[src/rtl/alu_issue_if.sv]
// Bundle of the request, ALU and result signals of the alu_issue block.
// Valid/ready rule for both channels: a transfer happens on the rising clock edge where valid and ready are both high.
interface alu_issue_if #(
    parameter int DW = 32,
    parameter int TW = 5
);
    logic          in_valid_i;
    logic          in_ready_o;
    logic [2:0]    alu_op_i;
    logic [5:0]    funct_i;
    logic [1:0]    br_type_i;
    logic [DW-1:0] src1_i;
    logic [DW-1:0] src2_i;
    logic [TW-1:0] tag_i;

    logic [DW-1:0] alu_src1_o;
    logic [DW-1:0] alu_src2_o;
    logic [3:0]    alu_ctrl_o;
    logic [DW-1:0] alu_result_i;
    logic          alu_zero_i;

    logic          out_valid_o;
    logic          out_ready_i;
    logic [DW-1:0] res_o;
    logic          zero_o;
    logic          taken_o;
    logic          illegal_o;
    logic [TW-1:0] tag_o;

    logic [1:0]    state_o;

    modport slave (
        input  in_valid_i, alu_op_i, funct_i, br_type_i, src1_i, src2_i, tag_i,
        input  alu_result_i, alu_zero_i, out_ready_i,
        output in_ready_o, alu_src1_o, alu_src2_o, alu_ctrl_o,
        output out_valid_o, res_o, zero_o, taken_o, illegal_o, tag_o, state_o
    );

    modport master (
        output in_valid_i, alu_op_i, funct_i, br_type_i, src1_i, src2_i, tag_i,
        output alu_result_i, alu_zero_i, out_ready_i,
        input  in_ready_o, alu_src1_o, alu_src2_o, alu_ctrl_o,
        input  out_valid_o, res_o, zero_o, taken_o, illegal_o, tag_o, state_o
    );
endinterface

[src/rtl/alu_issue.sv]
// Issue/decode front end for the 32-bit ALU: decodes the control code, registers operands,
// captures result/zero, resolves branch-taken and returns a tagged result.
module alu_issue #(
    parameter int DW = 32,
    parameter int TW = 5
) (
    input  logic        clk_i,
    input  logic        rst_i,
    alu_issue_if.slave  bus
);
    localparam logic [3:0] ALU_AND = 4'd0;
    localparam logic [3:0] ALU_OR  = 4'd1;
    localparam logic [3:0] ALU_ADD = 4'd2;
    localparam logic [3:0] ALU_SUB = 4'd6;
    localparam logic [3:0] ALU_SLT = 4'd7;
    localparam logic [3:0] ALU_NOR = 4'd12;
    localparam logic [3:0] ALU_XOR = 4'd15;

    localparam logic [1:0] BR_BEQ = 2'b01;
    localparam logic [1:0] BR_BNE = 2'b10;

    typedef enum logic [1:0] {
        IDLE = 2'd0,
        EXEC = 2'd1,
        DONE = 2'd2
    } state_t;

    state_t        state;
    logic [DW-1:0] src1_q;
    logic [DW-1:0] src2_q;
    logic [3:0]    ctrl_q;
    logic [1:0]    br_q;
    logic [TW-1:0] tag_q;
    logic          illegal_q;
    logic [DW-1:0] res_q;
    logic          zero_q;
    logic          taken_q;
    logic          out_valid_q;

    logic [3:0]    dec_ctrl;
    logic          dec_illegal;
    logic          ready;
    logic          accept;

    // Undecodable operations still run as ADD; only the illegal flag marks them.
    always_comb begin
        dec_ctrl    = ALU_ADD;
        dec_illegal = 1'b0;
        case (bus.alu_op_i)
            3'b000: dec_ctrl = ALU_ADD;
            3'b001: dec_ctrl = ALU_SUB;
            3'b010: begin
                case (bus.funct_i)
                    6'h20:   dec_ctrl = ALU_ADD;
                    6'h22:   dec_ctrl = ALU_SUB;
                    6'h24:   dec_ctrl = ALU_AND;
                    6'h25:   dec_ctrl = ALU_OR;
                    6'h26:   dec_ctrl = ALU_XOR;
                    6'h27:   dec_ctrl = ALU_NOR;
                    6'h2A:   dec_ctrl = ALU_SLT;
                    default: dec_illegal = 1'b1;
                endcase
            end
            3'b011: dec_ctrl = ALU_AND;
            3'b100: dec_ctrl = ALU_OR;
            3'b101: dec_ctrl = ALU_SLT;
            3'b110: dec_ctrl = ALU_XOR;
            default: dec_illegal = 1'b1;
        endcase
    end

    // Ready is forced low while reset is held; in DONE it follows the consumer so a
    // new request can enter on the same edge the old result leaves.
    assign ready  = rst_i && ((state == IDLE) || ((state == DONE) && bus.out_ready_i));
    assign accept = bus.in_valid_i && ready;

    always_ff @(posedge clk_i or negedge rst_i) begin
        if (!rst_i) begin
            state       <= IDLE;
            src1_q      <= '0;
            src2_q      <= '0;
            ctrl_q      <= '0;
            br_q        <= '0;
            tag_q       <= '0;
            illegal_q   <= 1'b0;
            res_q       <= '0;
            zero_q      <= 1'b0;
            taken_q     <= 1'b0;
            out_valid_q <= 1'b0;
        end else begin
            if (accept) begin
                src1_q    <= bus.src1_i;
                src2_q    <= bus.src2_i;
                ctrl_q    <= dec_ctrl;
                br_q      <= bus.br_type_i;
                tag_q     <= bus.tag_i;
                illegal_q <= dec_illegal;
            end
            case (state)
                IDLE: begin
                    if (accept) begin
                        state <= EXEC;
                    end
                end
                EXEC: begin
                    res_q       <= bus.alu_result_i;
                    zero_q      <= bus.alu_zero_i;
                    taken_q     <= ((br_q == BR_BEQ) && bus.alu_zero_i) ||
                                   ((br_q == BR_BNE) && !bus.alu_zero_i);
                    out_valid_q <= 1'b1;
                    state       <= DONE;
                end
                DONE: begin
                    if (bus.out_ready_i) begin
                        out_valid_q <= 1'b0;
                        state       <= accept ? EXEC : IDLE;
                    end
                end
                default: begin
                    out_valid_q <= 1'b0;
                    state       <= IDLE;
                end
            endcase
        end
    end

    assign bus.in_ready_o  = ready;
    assign bus.alu_src1_o  = src1_q;
    assign bus.alu_src2_o  = src2_q;
    assign bus.alu_ctrl_o  = ctrl_q;
    assign bus.out_valid_o = out_valid_q;
    assign bus.res_o       = res_q;
    assign bus.zero_o      = zero_q;
    assign bus.taken_o     = taken_q;
    assign bus.illegal_o   = illegal_q;
    assign bus.tag_o       = tag_q;
    assign bus.state_o     = state;
endmodule

[src/flat_wrapper.sv]
// flat-port wrapper written by rule: the top's interface ports become plain ports
module alu_issue_flat 
#(
    parameter int DW = 32,
    parameter int TW = 5
)
  (clk_i, rst_i, bus_in_valid_i, bus_alu_op_i, bus_funct_i, bus_br_type_i, bus_src1_i, bus_src2_i, bus_tag_i, bus_alu_result_i, bus_alu_zero_i, bus_out_ready_i, bus_in_ready_o, bus_alu_src1_o, bus_alu_src2_o, bus_alu_ctrl_o, bus_out_valid_o, bus_res_o, bus_zero_o, bus_taken_o, bus_illegal_o, bus_tag_o, bus_state_o);
  alu_issue_if #(.DW(DW), .TW(TW)) bus_i ();
  input  logic clk_i;
  input  logic rst_i;
  input wire logic [$bits(bus_i.in_valid_i)-1:0] bus_in_valid_i;
  input wire logic [$bits(bus_i.alu_op_i)-1:0] bus_alu_op_i;
  input wire logic [$bits(bus_i.funct_i)-1:0] bus_funct_i;
  input wire logic [$bits(bus_i.br_type_i)-1:0] bus_br_type_i;
  input wire logic [$bits(bus_i.src1_i)-1:0] bus_src1_i;
  input wire logic [$bits(bus_i.src2_i)-1:0] bus_src2_i;
  input wire logic [$bits(bus_i.tag_i)-1:0] bus_tag_i;
  input wire logic [$bits(bus_i.alu_result_i)-1:0] bus_alu_result_i;
  input wire logic [$bits(bus_i.alu_zero_i)-1:0] bus_alu_zero_i;
  input wire logic [$bits(bus_i.out_ready_i)-1:0] bus_out_ready_i;
  output wire logic [$bits(bus_i.in_ready_o)-1:0] bus_in_ready_o;
  output wire logic [$bits(bus_i.alu_src1_o)-1:0] bus_alu_src1_o;
  output wire logic [$bits(bus_i.alu_src2_o)-1:0] bus_alu_src2_o;
  output wire logic [$bits(bus_i.alu_ctrl_o)-1:0] bus_alu_ctrl_o;
  output wire logic [$bits(bus_i.out_valid_o)-1:0] bus_out_valid_o;
  output wire logic [$bits(bus_i.res_o)-1:0] bus_res_o;
  output wire logic [$bits(bus_i.zero_o)-1:0] bus_zero_o;
  output wire logic [$bits(bus_i.taken_o)-1:0] bus_taken_o;
  output wire logic [$bits(bus_i.illegal_o)-1:0] bus_illegal_o;
  output wire logic [$bits(bus_i.tag_o)-1:0] bus_tag_o;
  output wire logic [$bits(bus_i.state_o)-1:0] bus_state_o;
  assign bus_i.in_valid_i = bus_in_valid_i;
  assign bus_i.alu_op_i = bus_alu_op_i;
  assign bus_i.funct_i = bus_funct_i;
  assign bus_i.br_type_i = bus_br_type_i;
  assign bus_i.src1_i = bus_src1_i;
  assign bus_i.src2_i = bus_src2_i;
  assign bus_i.tag_i = bus_tag_i;
  assign bus_i.alu_result_i = bus_alu_result_i;
  assign bus_i.alu_zero_i = bus_alu_zero_i;
  assign bus_i.out_ready_i = bus_out_ready_i;
  assign bus_in_ready_o = bus_i.in_ready_o;
  assign bus_alu_src1_o = bus_i.alu_src1_o;
  assign bus_alu_src2_o = bus_i.alu_src2_o;
  assign bus_alu_ctrl_o = bus_i.alu_ctrl_o;
  assign bus_out_valid_o = bus_i.out_valid_o;
  assign bus_res_o = bus_i.res_o;
  assign bus_zero_o = bus_i.zero_o;
  assign bus_taken_o = bus_i.taken_o;
  assign bus_illegal_o = bus_i.illegal_o;
  assign bus_tag_o = bus_i.tag_o;
  assign bus_state_o = bus_i.state_o;
  alu_issue #(.DW(DW), .TW(TW)) u_core (.clk_i(clk_i), .rst_i(rst_i), .bus(bus_i));
endmodule
[config.mk]
export PLATFORM = asap7
export DESIGN_NAME = alu_issue_flat
export DESIGN_NICKNAME = d
export VERILOG_FILES = /design/src/rtl/alu_issue_if.sv /design/src/rtl/alu_issue.sv /design/src/flat_wrapper.sv
export SDC_FILE = /design/constraint.sdc
export NUM_CORES = 1
export LEC_CHECK = 0
export ABC_AREA = 1
export BUFFER_PORTS_ARGS = -buffer_cell BUFx2_ASAP7_75t_R
export CAP_MARGIN = 20
export CELL_PAD_IN_SITES_DETAIL_PLACEMENT = 0
export CELL_PAD_IN_SITES_GLOBAL_PLACEMENT = 1
export CORE_UTILIZATION = 39
export CORNER = BC
export CTS_CLUSTER_DIAMETER = 15
export DETAILED_ROUTE_END_ITERATION = 8
export GPL_ROUTABILITY_DRIVEN = 0
export GPL_TIMING_DRIVEN = 1
export HOLD_SLACK_MARGIN = 8.0
export PLACE_DENSITY = 0.79
export RECOVER_POWER = 50
export SLEW_MARGIN = 10
export SYNTH_ARGS = -nofsm -noshare
export SYNTH_HDL_FRONTEND = slang
export SYNTH_SLANG_ARGS = --single-unit
export TNS_END_PERCENT = 1
[constraint.sdc]
# times in ps, capacitances in fF
create_clock -name clk_i -period 200 [get_ports clk_i]
set_input_delay 40 -clock clk_i [delete_from_list [all_inputs] [get_ports clk_i]]
set_output_delay 40 -clock clk_i [all_outputs]
set_load 1 [all_outputs]
* Word level (Yosys, flattened, before mapping)
Index checks and enable logic that the tools add are counted.
** Storage, ports and cells
- Register bits after elaboration :: 113
- Word-level logic and storage cells :: 55
- Input port bits :: 117
- Output and inout bits :: 112
** Cells by class
- Equal/unequal tests :: 19
- Mux-type cells :: 10
- Reductions and logical operators :: 14
- Bitwise logic cells :: 1
** Operator list (count)
- 4-bit one-hot mux with 6 select lines :: 2
- 6-bit equality test, second input constant :: 7
- 3-bit equality test, second input constant :: 3
- 7-bit OR reduction :: 1
- 3-bit by 2-bit equality test with 1-bit output, second input constant :: 2
- 2-bit one-hot mux with 3 select lines :: 1
- 6-bit OR reduction :: 1
- 1-bit logical AND :: 5
- 2-bit by 1-bit equality test with 1-bit output, second input constant :: 2
- 2-bit equality test, second input constant :: 2
- 2-bit 2-to-1 mux :: 2
- 2-bit AND reduction :: 2
- 3-bit by 1-bit equality test with 1-bit output, second input constant :: 1
- 3-bit logical NOT :: 1
- 1-bit 2-to-1 mux :: 3
- 1-bit one-hot mux with 3 select lines :: 1
- 2-bit logical NOT :: 1
- 1-bit logical OR :: 2
- 2-bit by 1-bit inequality test with 1-bit output, second input constant :: 1
- 2-bit inequality test, second input constant :: 1
- 1-bit one-hot mux with 2 select lines :: 1
- 1-bit logical NOT :: 1
- 1-bit inverter :: 1

* Logic depth before layout (Yosys ltp)
Gate-level depths: netlist (run 1).
- Depth after elaboration :: 8
- Depth in mapped cells :: 7
- Mapped depth without buffers :: 7

* Least setup slack after synthesis (run 1)
Ideal clock, no wire load.
- Path kind :: flip-flop to flip-flop
- Start point :: register u_core.state[0] (netlist: u_core.bus.state_o[0])
- End point :: register u_core.src1_q[19] (netlist: u_core.bus.alu_src1_o[19])
- Stages on the path, launching flop included :: 6
- Slack :: 39.7 ps
- Path buffers :: 1
- Library setup time :: 14.7 ps
- Data arrival time :: 145.6 ps
- Path through :: DFFASRHQNx1 -> NAND2x2 -> NOR2x2 -> NAND2x2 -> BUFx2 -> AO21x2
** Between the ends
- Cells in the longest elaborated chain, start to end :: 5
** Ends and longest elaborated chain
- start, declared :: RTL line alu_issue.sv:28 : state_t state;
- start signal, assigned :: RTL line alu_issue.sv:116 : state <= accept ? EXEC : IDLE;
- 2-bit equality test :: RTL line alu_issue.sv:74 : assign ready = rst_i && ((state == IDLE) || ((state == DONE) && bus.out_ready_i));
- 1-bit logical AND :: RTL line alu_issue.sv:74
- 1-bit logical OR (*) :: RTL line alu_issue.sv:74
- 1-bit logical AND (*) :: RTL line alu_issue.sv:74
- 1-bit logical AND (*) :: RTL line alu_issue.sv:75 : assign accept = bus.in_valid_i && ready;
- end signal, assigned :: RTL line alu_issue.sv:92 : src1_q <= bus.src1_i;
- end, declared :: RTL line alu_issue.sv:29 : logic [DW-1:0] src1_q;
Mark *: on every way between the ends. The rest lies on a longest branch, timed or not.
A chain may end at the register's enable or synchronous reset.

* Worst setup path after layout (run 1)
- Start point :: register u_core.state[1] (netlist: u_core.bus.state_o[1])
- End point :: register u_core.res_q[2] (netlist: u_core.bus.res_o[2])
** Between the ends
- Cells in the longest elaborated chain, start to end :: 1
** Ends and longest elaborated chain
- 2-bit by 1-bit equality test with 1-bit output :: RTL line alu_issue.sv:99 : case (state)
- end signal, assigned :: RTL line alu_issue.sv:106 : res_q <= bus.alu_result_i;
- end, declared :: RTL line alu_issue.sv:35 : logic [DW-1:0] res_q;
Every way passes these cells.

==> results of run 1 <==
Yosys cell counts:
| cell type | number |
|---|---|
| BUFx12f | 1 |
| OAI21x1 | 6 |
| NOR2x2 | 3 |
| AND3x1 | 74 |
| XOR2x2 | 1 |
| NOR2x1 | 41 |
| INVx3 | 1 |
| NAND2x1 | 13 |
| AO21x2 | 69 |
| BUFx2 | 18 |
| BUFx3 | 4 |
| NAND3x1 | 1 |
| DFFASRHQNx1 | 113 |
| AO21x1 | 41 |
| AND2x2 | 2 |
| NAND2x2 | 2 |
| BUFx6f | 8 |
| TIEHIx1 | 1 |
| AOI21x1 | 5 |
| INVx1 | 122 |
| OA21x2 | 2 |
| AO22x1 | 2 |
cell type report:
class                           count  area [um^2]
Tie cell                          113         4.94
Inverter                          123         5.39
Tap cell                          102         2.97
Clock buffer                       23         4.65
Fill cell                        1044         76.5
Multi-Input combinational cell    262         24.7
Timing Repair Buffer              391         29.0
Clock inverter                      9        0.816
Sequential cell                   113         42.8
per-stage QoR:
step	hold WS (ps)	instances	setup WS (ps)	instance area [um^2]
CTS	8.84	1137	-3.69	116
finish	10.6	1136	3.48	115
floorplan	23.1	642	39.7	81.1
global placement	38.3	955	27.2	99.2
detailed placement	38.8	955	25.3	99.2
global route	8.87	1136	-2.04	115
how the worst min path moves through the flow:
stage	end	slack, ps	cells past startpoint
4_1_cts	u_core.bus.illegal_o$_DFFE_PN0P_	9	4
3_5_place_dp	u_core.bus.out_valid_o$_DFFE_PN0P_	39	1
2_1_floorplan	u_core.br_q[0]$_DFFE_PN0P_	23	0
5_1_grt	u_core.bus.alu_ctrl_o[2]$_DFFE_PN0P_	9	4
3_3_place_gp	u_core.bus.out_valid_o$_DFFE_PN0P_	38	1
6_report	u_core.bus.illegal_o$_DFFE_PN0P_	11	4
worst max-delay path: cells and delay by family, from the launching register on:
family / cells / cell delay, ps
buffers and inverters: 3 / 68
flip-flops: 1 / 49
AND/OR/NAND/NOR: 2 / 42
AO/OA/AOI/OAI: 1 / 14
sequential cells by signal, indices dropped and copies added (netlist names):
| register | cells |
|---|---|
| u_core.bus.taken_o | 1 |
| u_core.bus.zero_o | 1 |
| u_core.bus.out_valid_o | 1 |
| u_core.bus.state_o | 2 |
| u_core.bus.alu_ctrl_o | 4 |
| u_core.bus.illegal_o | 1 |
| u_core.bus.alu_src1_o | 32 |
| u_core.bus.tag_o | 5 |
| u_core.br_q | 2 |
| u_core.bus.res_o | 32 |
| u_core.bus.alu_src2_o | 32 |
cells by family after synthesis:
group	synth area share [%]
buffers and inverters	11.2
and+or+nand+nor	16.1
AOI/OAI and AO/OA	16.2
DFF	56.2
xor gates and xnor gates	0.211
other	0.0574
placed cells by master (no fill, tap or decap):
cell type    netlist  final
BUFx2             18    375
INVx1            122    122
DFFASRHQNx1      113    113
TIEHIx1            1    113
AND3x1            74     74
AO21x2            69     69
NOR2x1            41     42
AO21x1            41     41
BUFx10             0     16
NAND2x1           13     13
BUFx3              4     11
OAI21x1            6      6
AOI21x1            5      5
BUFx12             0      4
INVx5              0      4
BUFx6f             8      4
INVx4              0      3
NAND2x2            2      2
NOR2x2             3      2
OA21x2             2      2
AO22x1             2      2
AND2x2             2      2
BUFx4              0      2
BUFx8              0      2
INVx3              1      2
INVx2              0      1
NAND3x1            1      1
XOR2x2             1      1
metal layers:
metal  vias to the layer above  GRT usage (%)
M7                           -              0
M6                           0              0
M4                         129           3.57
M3                         427           17.6
M5                           0           4.47
M1                        2517              -
M2                        3402           20.7
timing repair:
action,CTS,global route
endpoints found under the hold margin,112,0
hold buffers,146,0
endpoints found under the setup margin,1,2
gates cloned,1,0
pin swaps,2,1
resized for setup,5,1
setup buffers,3,0
power groups by stage:
stage	clock network (mW)	logic [mW]	registers [mW]
after global routing	1.11	0.918	1.06
after global placement	0	0.801	1.05
after detailed placement	0	0.805	1.06
after floorplan	0	0.496	1.05
after CTS	1.08	0.883	1.04
final	1.07	0.872	1.05
==> flow_summary.yaml, run 1 <==
run_status:
  status: "complete, but fails checks"
  violations: "max-capacitance violations, max-slew violations"
power_and_ir_drop:
  p_per_area_mw_per_mm2: 25900
  power.share.switching_pct: 29.2
  p_total_mw: 2.99
  seqPwrFrac_pct: 35.0
  clkPwrFrac_pct: 35.8
  comb_power_share_pct: 29.2
  power.switching_mw: 0.873
  peakVddDrop_v: 0.00797
  p_int_mw: 2.11
  p_leak_nw: 54.0
logic_synthesis:
  synthCells: 530
  yosys.area.top_type_share_pct: 56.2
  yosysUniqueCellTypes: 22
  yosysWarnings: 1
  yosysSeqAreaShare_pct: 56.2
  synth_area_leaders: "DFFASRHQNx1 56%, AO21x2 9.2%, AND3x1 8.5%, INVx1 7.0%, AO21x1 4.7%"
  synth-seq-cells: 113
  synthesis.area_um2: 76.2
  syn_avg_cell_area_um2: 0.144
  synth_top_cell_by_area: "DFFASRHQNx1"
detailed_routing:
  drtIter0Drc: 165
  drt_first_pass_iters: 4
  top_layer: "M5"
  drt-m2-wl_um: 711
  wire_per_inst_um: 1.69
  num_vias: 6475
  ant_nets: 0
  wl_m3_um: 893
  drc: 0
  route.m4.wl_um: 189
  wl_mm: 1.92
  via_per_inst: 5.70
cts:
  numCtsBuffers: 17
  clock_path_buffers: 2
  clk_latency_ps: 60
  cts_sinks: 113
  cts_root_buffer: "BUFx4"
  clkTransAtPathRegs_ps: 11
  cts_tree: "built"
  htree_num_levels: 4
global_route:
  grt_max_degree: 114
  first_global_vias: 6568
  grt_util_all_layers_pct: 9.35
  overflow: 0
  grt_pass1_wl_mm: 3.14
setup_path:
  slowest_delay_ps: 49
  worst_ep_required_time_ps: 245
  critPathKind: "reg2reg"
  cp-start-kind: "register"
  path_cells: "BUFx3, INVx1, NOR2x1, BUFx3, NOR2x1, AO21x1"
  endpoint_kind: "register"
  cp-endpoint: "u_core.bus.res_o[2]$_DFFE_PN0P_"
  cp_max_fo: 26
  crit_path_top_delay_cell: "DFFASRHQNx1"
  r2r_slack_ps: 3
  crit_start: "u_core.bus.state_o[1]$_DFFE_PN0P_"
  regToRegStartpoint: "u_core.bus.state_o[1]$_DFFE_PN0P_"
  regToRegEndpoint: "u_core.bus.res_o[2]$_DFFE_PN0P_"
  critPathArrivalTime_ps: 242
  worstRegToRegCells: 6
timing:
  fin_crit_sh_pct: 98.3
  worst-slew-pin-transition_ps: 379
  hold_viol_final: 0
  fin_skew_ps: 2.47
  fmax_ghz: 5.09
  relSlewSlack_pct: -18.6
  tns_ps: 0
  rsz0062_at_grt: "yes"
  period_needed_ps: 197
  setup_viol: 0
  drv_slew: 114
layout:
  antennaDiodeCount: 0
  area_growth_pct: 51.4
  drive_above_1_share_pct: 48.5
  final_nets: 1138
  final_util_pct: 60.1
floorplanning:
  coreArea_um2: 192
  initial_utilization_pct: 39.7
  pin_count: 229
  fp.dieW_um: 16.0
  die_area_um2: 255
  die_h_um: 16.0
  row_count: 51
place:
  portBuffers: 228
  dpl.hpwl_mm: 1.36
hold_path:
  hold_start: "bus_alu_op_i[1]"
  hold_class: "in2reg"
job:
  maxCapViolations: 1
(Power assumes the default switching activity.)
==> inputs of run 2 (changes only) <==
CORE_UTILIZATION = 42   (was 39)
MAX_ROUTING_LAYER = M5   (was not set)
PLACE_DENSITY = 0.84   (was 0.79)
clock period = 240 ps   (was 200 ps; I/O delays follow)
==> flow_summary.yaml, run 2 (same netlist as run 1, synthesis figures left out) <==
power_and_ir_drop:
  peakVddDrop_v: 0.00682
  p_int_mw: 1.69
  p_per_area_mw_per_mm2: 22100
  comb_power_share_pct: 28.9
  power.switching_mw: 0.715
  power.share.switching_pct: 29.7
  clkPwrFrac_pct: 35.0
  p_total_mw: 2.41
  seqPwrFrac_pct: 36.1
  p_leak_nw: 50.0
floorplanning:
  initial_utilization_pct: 43.0
  coreArea_um2: 177
  pin_count: 229
  fp.dieW_um: 15.5
  row_count: 49
  die_h_um: 15.5
  die_area_um2: 239
global_route:
  first_global_vias: 5884
  grt_pass1_wl_mm: 2.85
  top_usage_layer: "M2"
  grt_use_m3_pct: 16.7
  grt_util_all_layers_pct: 12.0
  grt_use_m4_pct: 3.20
  grt_max_degree: 114
  grt_util_m2_pct: 20.8
  overflow: 0
setup_path:
  worst_ep_required_time_ps: 192
  critPathArrivalTime_ps: 179
  endpoint_kind: "primary output"
  cp-start-kind: "register"
  critPathKind: "reg2out"
  cp_max_fo: 14
cts:
  cts_root_buffer: "BUFx4"
  htree_num_levels: 4
  clock_path_buffers: 2
  cts_tree: "built"
  clkTransAtPathRegs_ps: 11
  cts_sinks: 113
  numCtsBuffers: 17
  clk_latency_ps: 61
timing:
  setup_viol: 0
  worst-slew-pin-transition_ps: 380
  period_needed_ps: 227
  tns_ps: 0
  fin_crit_sh_pct: 94.7
  fin_skew_ps: 2.92
  relSlewSlack_pct: -18.9
  whs_ps: 9.60
  fmax_ghz: 4.40
  drv_slew: 114
  worst_slack_ps: 12.7
  hold_viol_final: 0
  rsz0062_at_grt: "no"
place:
  dpl.hpwl_mm: 1.33
  portBuffers: 228
  place_ws_ps: 36.9
  dpl_cell_area_um2: 98.7
  placedCellCount: 948
layout:
  fill_cells: 946
  regArea_um2: 42.8
  final_nets: 1058
  antennaDiodeCount: 0
  multiInputGateArea_um2: 24.7
  final_common_cell: "BUFx2"
  layoutNonFillerInstCount: 1052
  final_util_pct: 61.6
  area_growth_pct: 43.2
  final_design_area_no_fill_um2: 109
  final_cell_mix: "300 x BUFx2, 123 x INVx1, 113 x DFFASRHQNx1, 113 x TIEHIx1, 74 x AND3x1"
  drive_above_1_share_pct: 44.0
detailed_routing:
  wl_mm: 1.83
  drt_first_pass_iters: 4
  ant_nets: 0
  wire_per_inst_um: 1.74
  num_vias: 6184
  drc: 0
  via_per_inst: 5.88
  drtIter0Drc: 208
run_status:
  violations: "max-capacitance violations, max-slew violations"
  status: "complete, but fails checks"
job:
  maxCapViolations: 1
hold_path:
  hold_class: "in2reg"
==> run 2: cell count changes in the layout (fill, tap and decap cells not counted), sizes merged <==
| cell | before | now |
|---|---|---|
| BUF | 414 | 332 |
| INV | 132 | 134 |
==> run 2: area by class of cell <==
class	count	area share [%]
flip-flops and latches	113	39.3
inverters	123	4.93
clock buffers	21	3.89
tie cells	113	4.53
well taps	98	2.62
clock inverters	11	0.829
repair buffers	311	21.3
multi-input cells	262	22.6
==> run 2: critical path, stage by stage, from the launching register on <==
cell and delay, ps:
DFFASRHQNx1 49, NOR2x2 13, NOR2x2 15, BUFx16f 19, BUFx6f 16
==> run 2: path summary, 6_finish.rpt <==
kind                                                     from                            endpoint  slack (ps)  cells after the start
max                         u_core.bus.state_o[1]$_DFFE_PN0P_                      bus_in_ready_o          13                      4
min                                              bus_tag_i[3]     u_core.bus.tag_o[3]$_DFFE_PN0P_          10                      3
max reg2reg                 u_core.bus.state_o[1]$_DFFE_PN0P_     u_core.bus.res_o[0]$_DFFE_PN0P_          17                      6
min reg2reg                u_core.bus.out_valid_o$_DFFE_PN0P_  u_core.bus.out_valid_o$_DFFE_PN0P_          38                      1
max in group asynchronous                               rst_i     u_core.bus.tag_o[0]$_DFFE_PN0P_          74                      2
min in group asynchronous                               rst_i    u_core.bus.res_o[19]$_DFFE_PN0P_          79                      2
==> run 2: power by group through the flow <==
stage	Clock, mW	Combinational, mW	Sequential [mW]
floorplan	0	0.414	0.872
CTS	0.852	0.691	0.869
global placement	0	0.663	0.878
global route	0.877	0.733	0.878
detailed placement	0	0.667	0.881
finish	0.843	0.696	0.870
==> run 2: metal layers <==
layer / wire length (um) / vias to the layer above
M1: - / 2357
M2: 693 / 3236
M3: 836 / 457
M4: 170 / 134
M5: 126 / 0
M6: 0 / 0
M7: 0 / -
==> run 2: what timing repair did <==
action / CTS / global route
hold endpoints to repair: 35 / 31
gates resized for setup: 3 / 3
cloned: 1 / 1
hold buffers: 36 / 31
endpoints found under the setup margin: 1 / 1
setup buffers: 2 / 1
pin swaps: 0 / 2
==> inputs of run 3 (changes only) <==
CORE_MARGIN = 0.5   (was not set)
CORE_UTILIZATION = 30   (was 42)
PLACE_DENSITY = 0.63   (was 0.84)
SETUP_SLACK_MARGIN = 10.0   (was not set)
==> flow_summary.yaml, run 3 (same netlist as run 1, synthesis figures left out) <==
setup_path:
  cp-start-kind: "register"
  cp_max_fo: 7
  critPathKind: "reg2out"
  endpoint_kind: "primary output"
  critPathArrivalTime_ps: 177
  worst_ep_required_time_ps: 192
layout:
  final_design_area_no_fill_um2: 112
  final_util_pct: 45.2
  antennaDiodeCount: 0
  final_cell_mix: "336 x BUFx2, 123 x INVx1, 113 x DFFASRHQNx1, 113 x TIEHIx1, 74 x AND3x1"
  final_common_cell: "BUFx2"
  area_growth_pct: 47.6
  final_nets: 1097
  drive_above_1_share_pct: 46.1
floorplanning:
  die_area_um2: 287
  row_count: 58
  die_h_um: 16.9
  coreArea_um2: 249
  fp.dieW_um: 16.9
  initial_utilization_pct: 30.6
  pin_count: 229
cts:
  cts_tree: "built"
  clock_path_buffers: 2
  numCtsBuffers: 17
  clkTransAtPathRegs_ps: 11
  clk_latency_ps: 61
  htree_num_levels: 4
  cts_sinks: 113
  cts_root_buffer: "BUFx4"
power_and_ir_drop:
  p_leak_nw: 51.8
  peakVddDrop_v: 0.00662
  p_per_area_mw_per_mm2: 21400
timing:
  tns_ps: 0
  period_needed_ps: 225
  fin_crit_sh_pct: 93.7
  fmax_ghz: 4.45
  hold_viol_final: 0
  setup_viol: 0
  rsz0062_at_grt: "no"
  relSlewSlack_pct: -36.1
  whs_ps: 10.9
  fin_skew_ps: 3.46
  drv_slew: 114
  worst-slew-pin-transition_ps: 436
job:
  maxCapViolations: 1
place:
  portBuffers: 228
  dpl_cell_area_um2: 99.3
  dpl.hpwl_mm: 1.25
detailed_routing:
  drt_first_pass_iters: 3
  drtIter0Drc: 92
  num_vias: 6236
  drc: 0
  wire_per_inst_um: 1.66
  via_per_inst: 5.62
  route.m4.wl_um: 164
  ant_nets: 0
  wl_mm: 1.84
  top_layer: "M5"
  wl_m3_um: 808
  drt-m2-wl_um: 763
run_status:
  status: "complete, but fails checks"
  violations: "max-capacitance violations, max-slew violations"
global_route:
  grt_max_degree: 114
  grt_pass1_wl_mm: 2.80
  overflow: 0
  first_global_vias: 5691
  grt_util_all_layers_pct: 10.0
hold_path:
  hold_class: "in2reg"
==> run 3: final cells by class <==
class | count | area, um^2
fillers | 1375 | 136
flip-flops and latches | 113 | 42.8
repair buffers | 350 | 26.3
multi-input cells | 262 | 24.6
inverters | 123 | 5.38
tie cells | 113 | 4.94
clock buffers | 22 | 4.05
well taps | 116 | 3.38
clock inverters | 10 | 0.904
==> run 3: critical path: stages, from the launching register on <==
cell and delay [ps]:
DFFASRHQNx1 48, NAND2x2 13, NOR2x1 19, BUFx12f 19, BUFx6f 13
==> run 3: layer usage <==
metal | track usage, % | vias to the layer above
M7 | - | -
M6 | - | 0
M5 | 3.26 | 0
M4 | 3.03 | 127
M3 | 13.6 | 383
M2 | 18.6 | 3291
M1 | - | 2435
==> run 3: where the power goes <==
part / internal [mW] / switching, mW / leakage (nW)
logic: 0.390 / 0.321 / 34.4
registers: 0.798 / 0.0703 / 12.9
clock network: 0.491 / 0.333 / 4.48
==> run 3: final timing paths <==
check,from,endpoint,depth (start not counted),slack (ps)
min in group asynchronous,rst_i,u_core.bus.res_o[25]$_DFFE_PN0P_,2,66
worst max-delay path,u_core.bus.state_o[0]$_DFFE_PN0P_,bus_in_ready_o,4,15
worst min register to register,u_core.bus.out_valid_o$_DFFE_PN0P_,u_core.bus.out_valid_o$_DFFE_PN0P_,1,39
worst max register to register,u_core.bus.state_o[0]$_DFFE_PN0P_,u_core.bus.alu_src2_o[21]$_DFFE_PN0P_,6,15
max in group asynchronous,rst_i,u_core.bus.alu_src2_o[10]$_DFFE_PN0P_,2,54
worst min-delay path,bus_src1_i[11],u_core.bus.alu_src1_o[11]$_DFFE_PN0P_,3,11
==> run 3: timing repair <==
| item | 4_1_cts | 5_1_grt |
|---|---|---|
| gates cloned | 0 | 1 |
| gates resized for setup | 1 | 3 |
| hold buffers | 80 | 23 |
| setup buffers | 3 | 5 |
| setup endpoints to repair | 1 | 1 |
| pin swaps | 2 | 2 |
| endpoints found under the hold margin | 65 | 23 |
==> run 3: stage by stage <==
step                      setup slack (ps)  power (mW)  instances
after floorplan                       71.9        1.29        642
final                                 15.1        2.40       1109
after CTS                             10.4        2.41       1080
after global placement                41.7        1.55        965
after global routing                  7.31        2.49       1109
after detailed placement              39.7        1.55        965
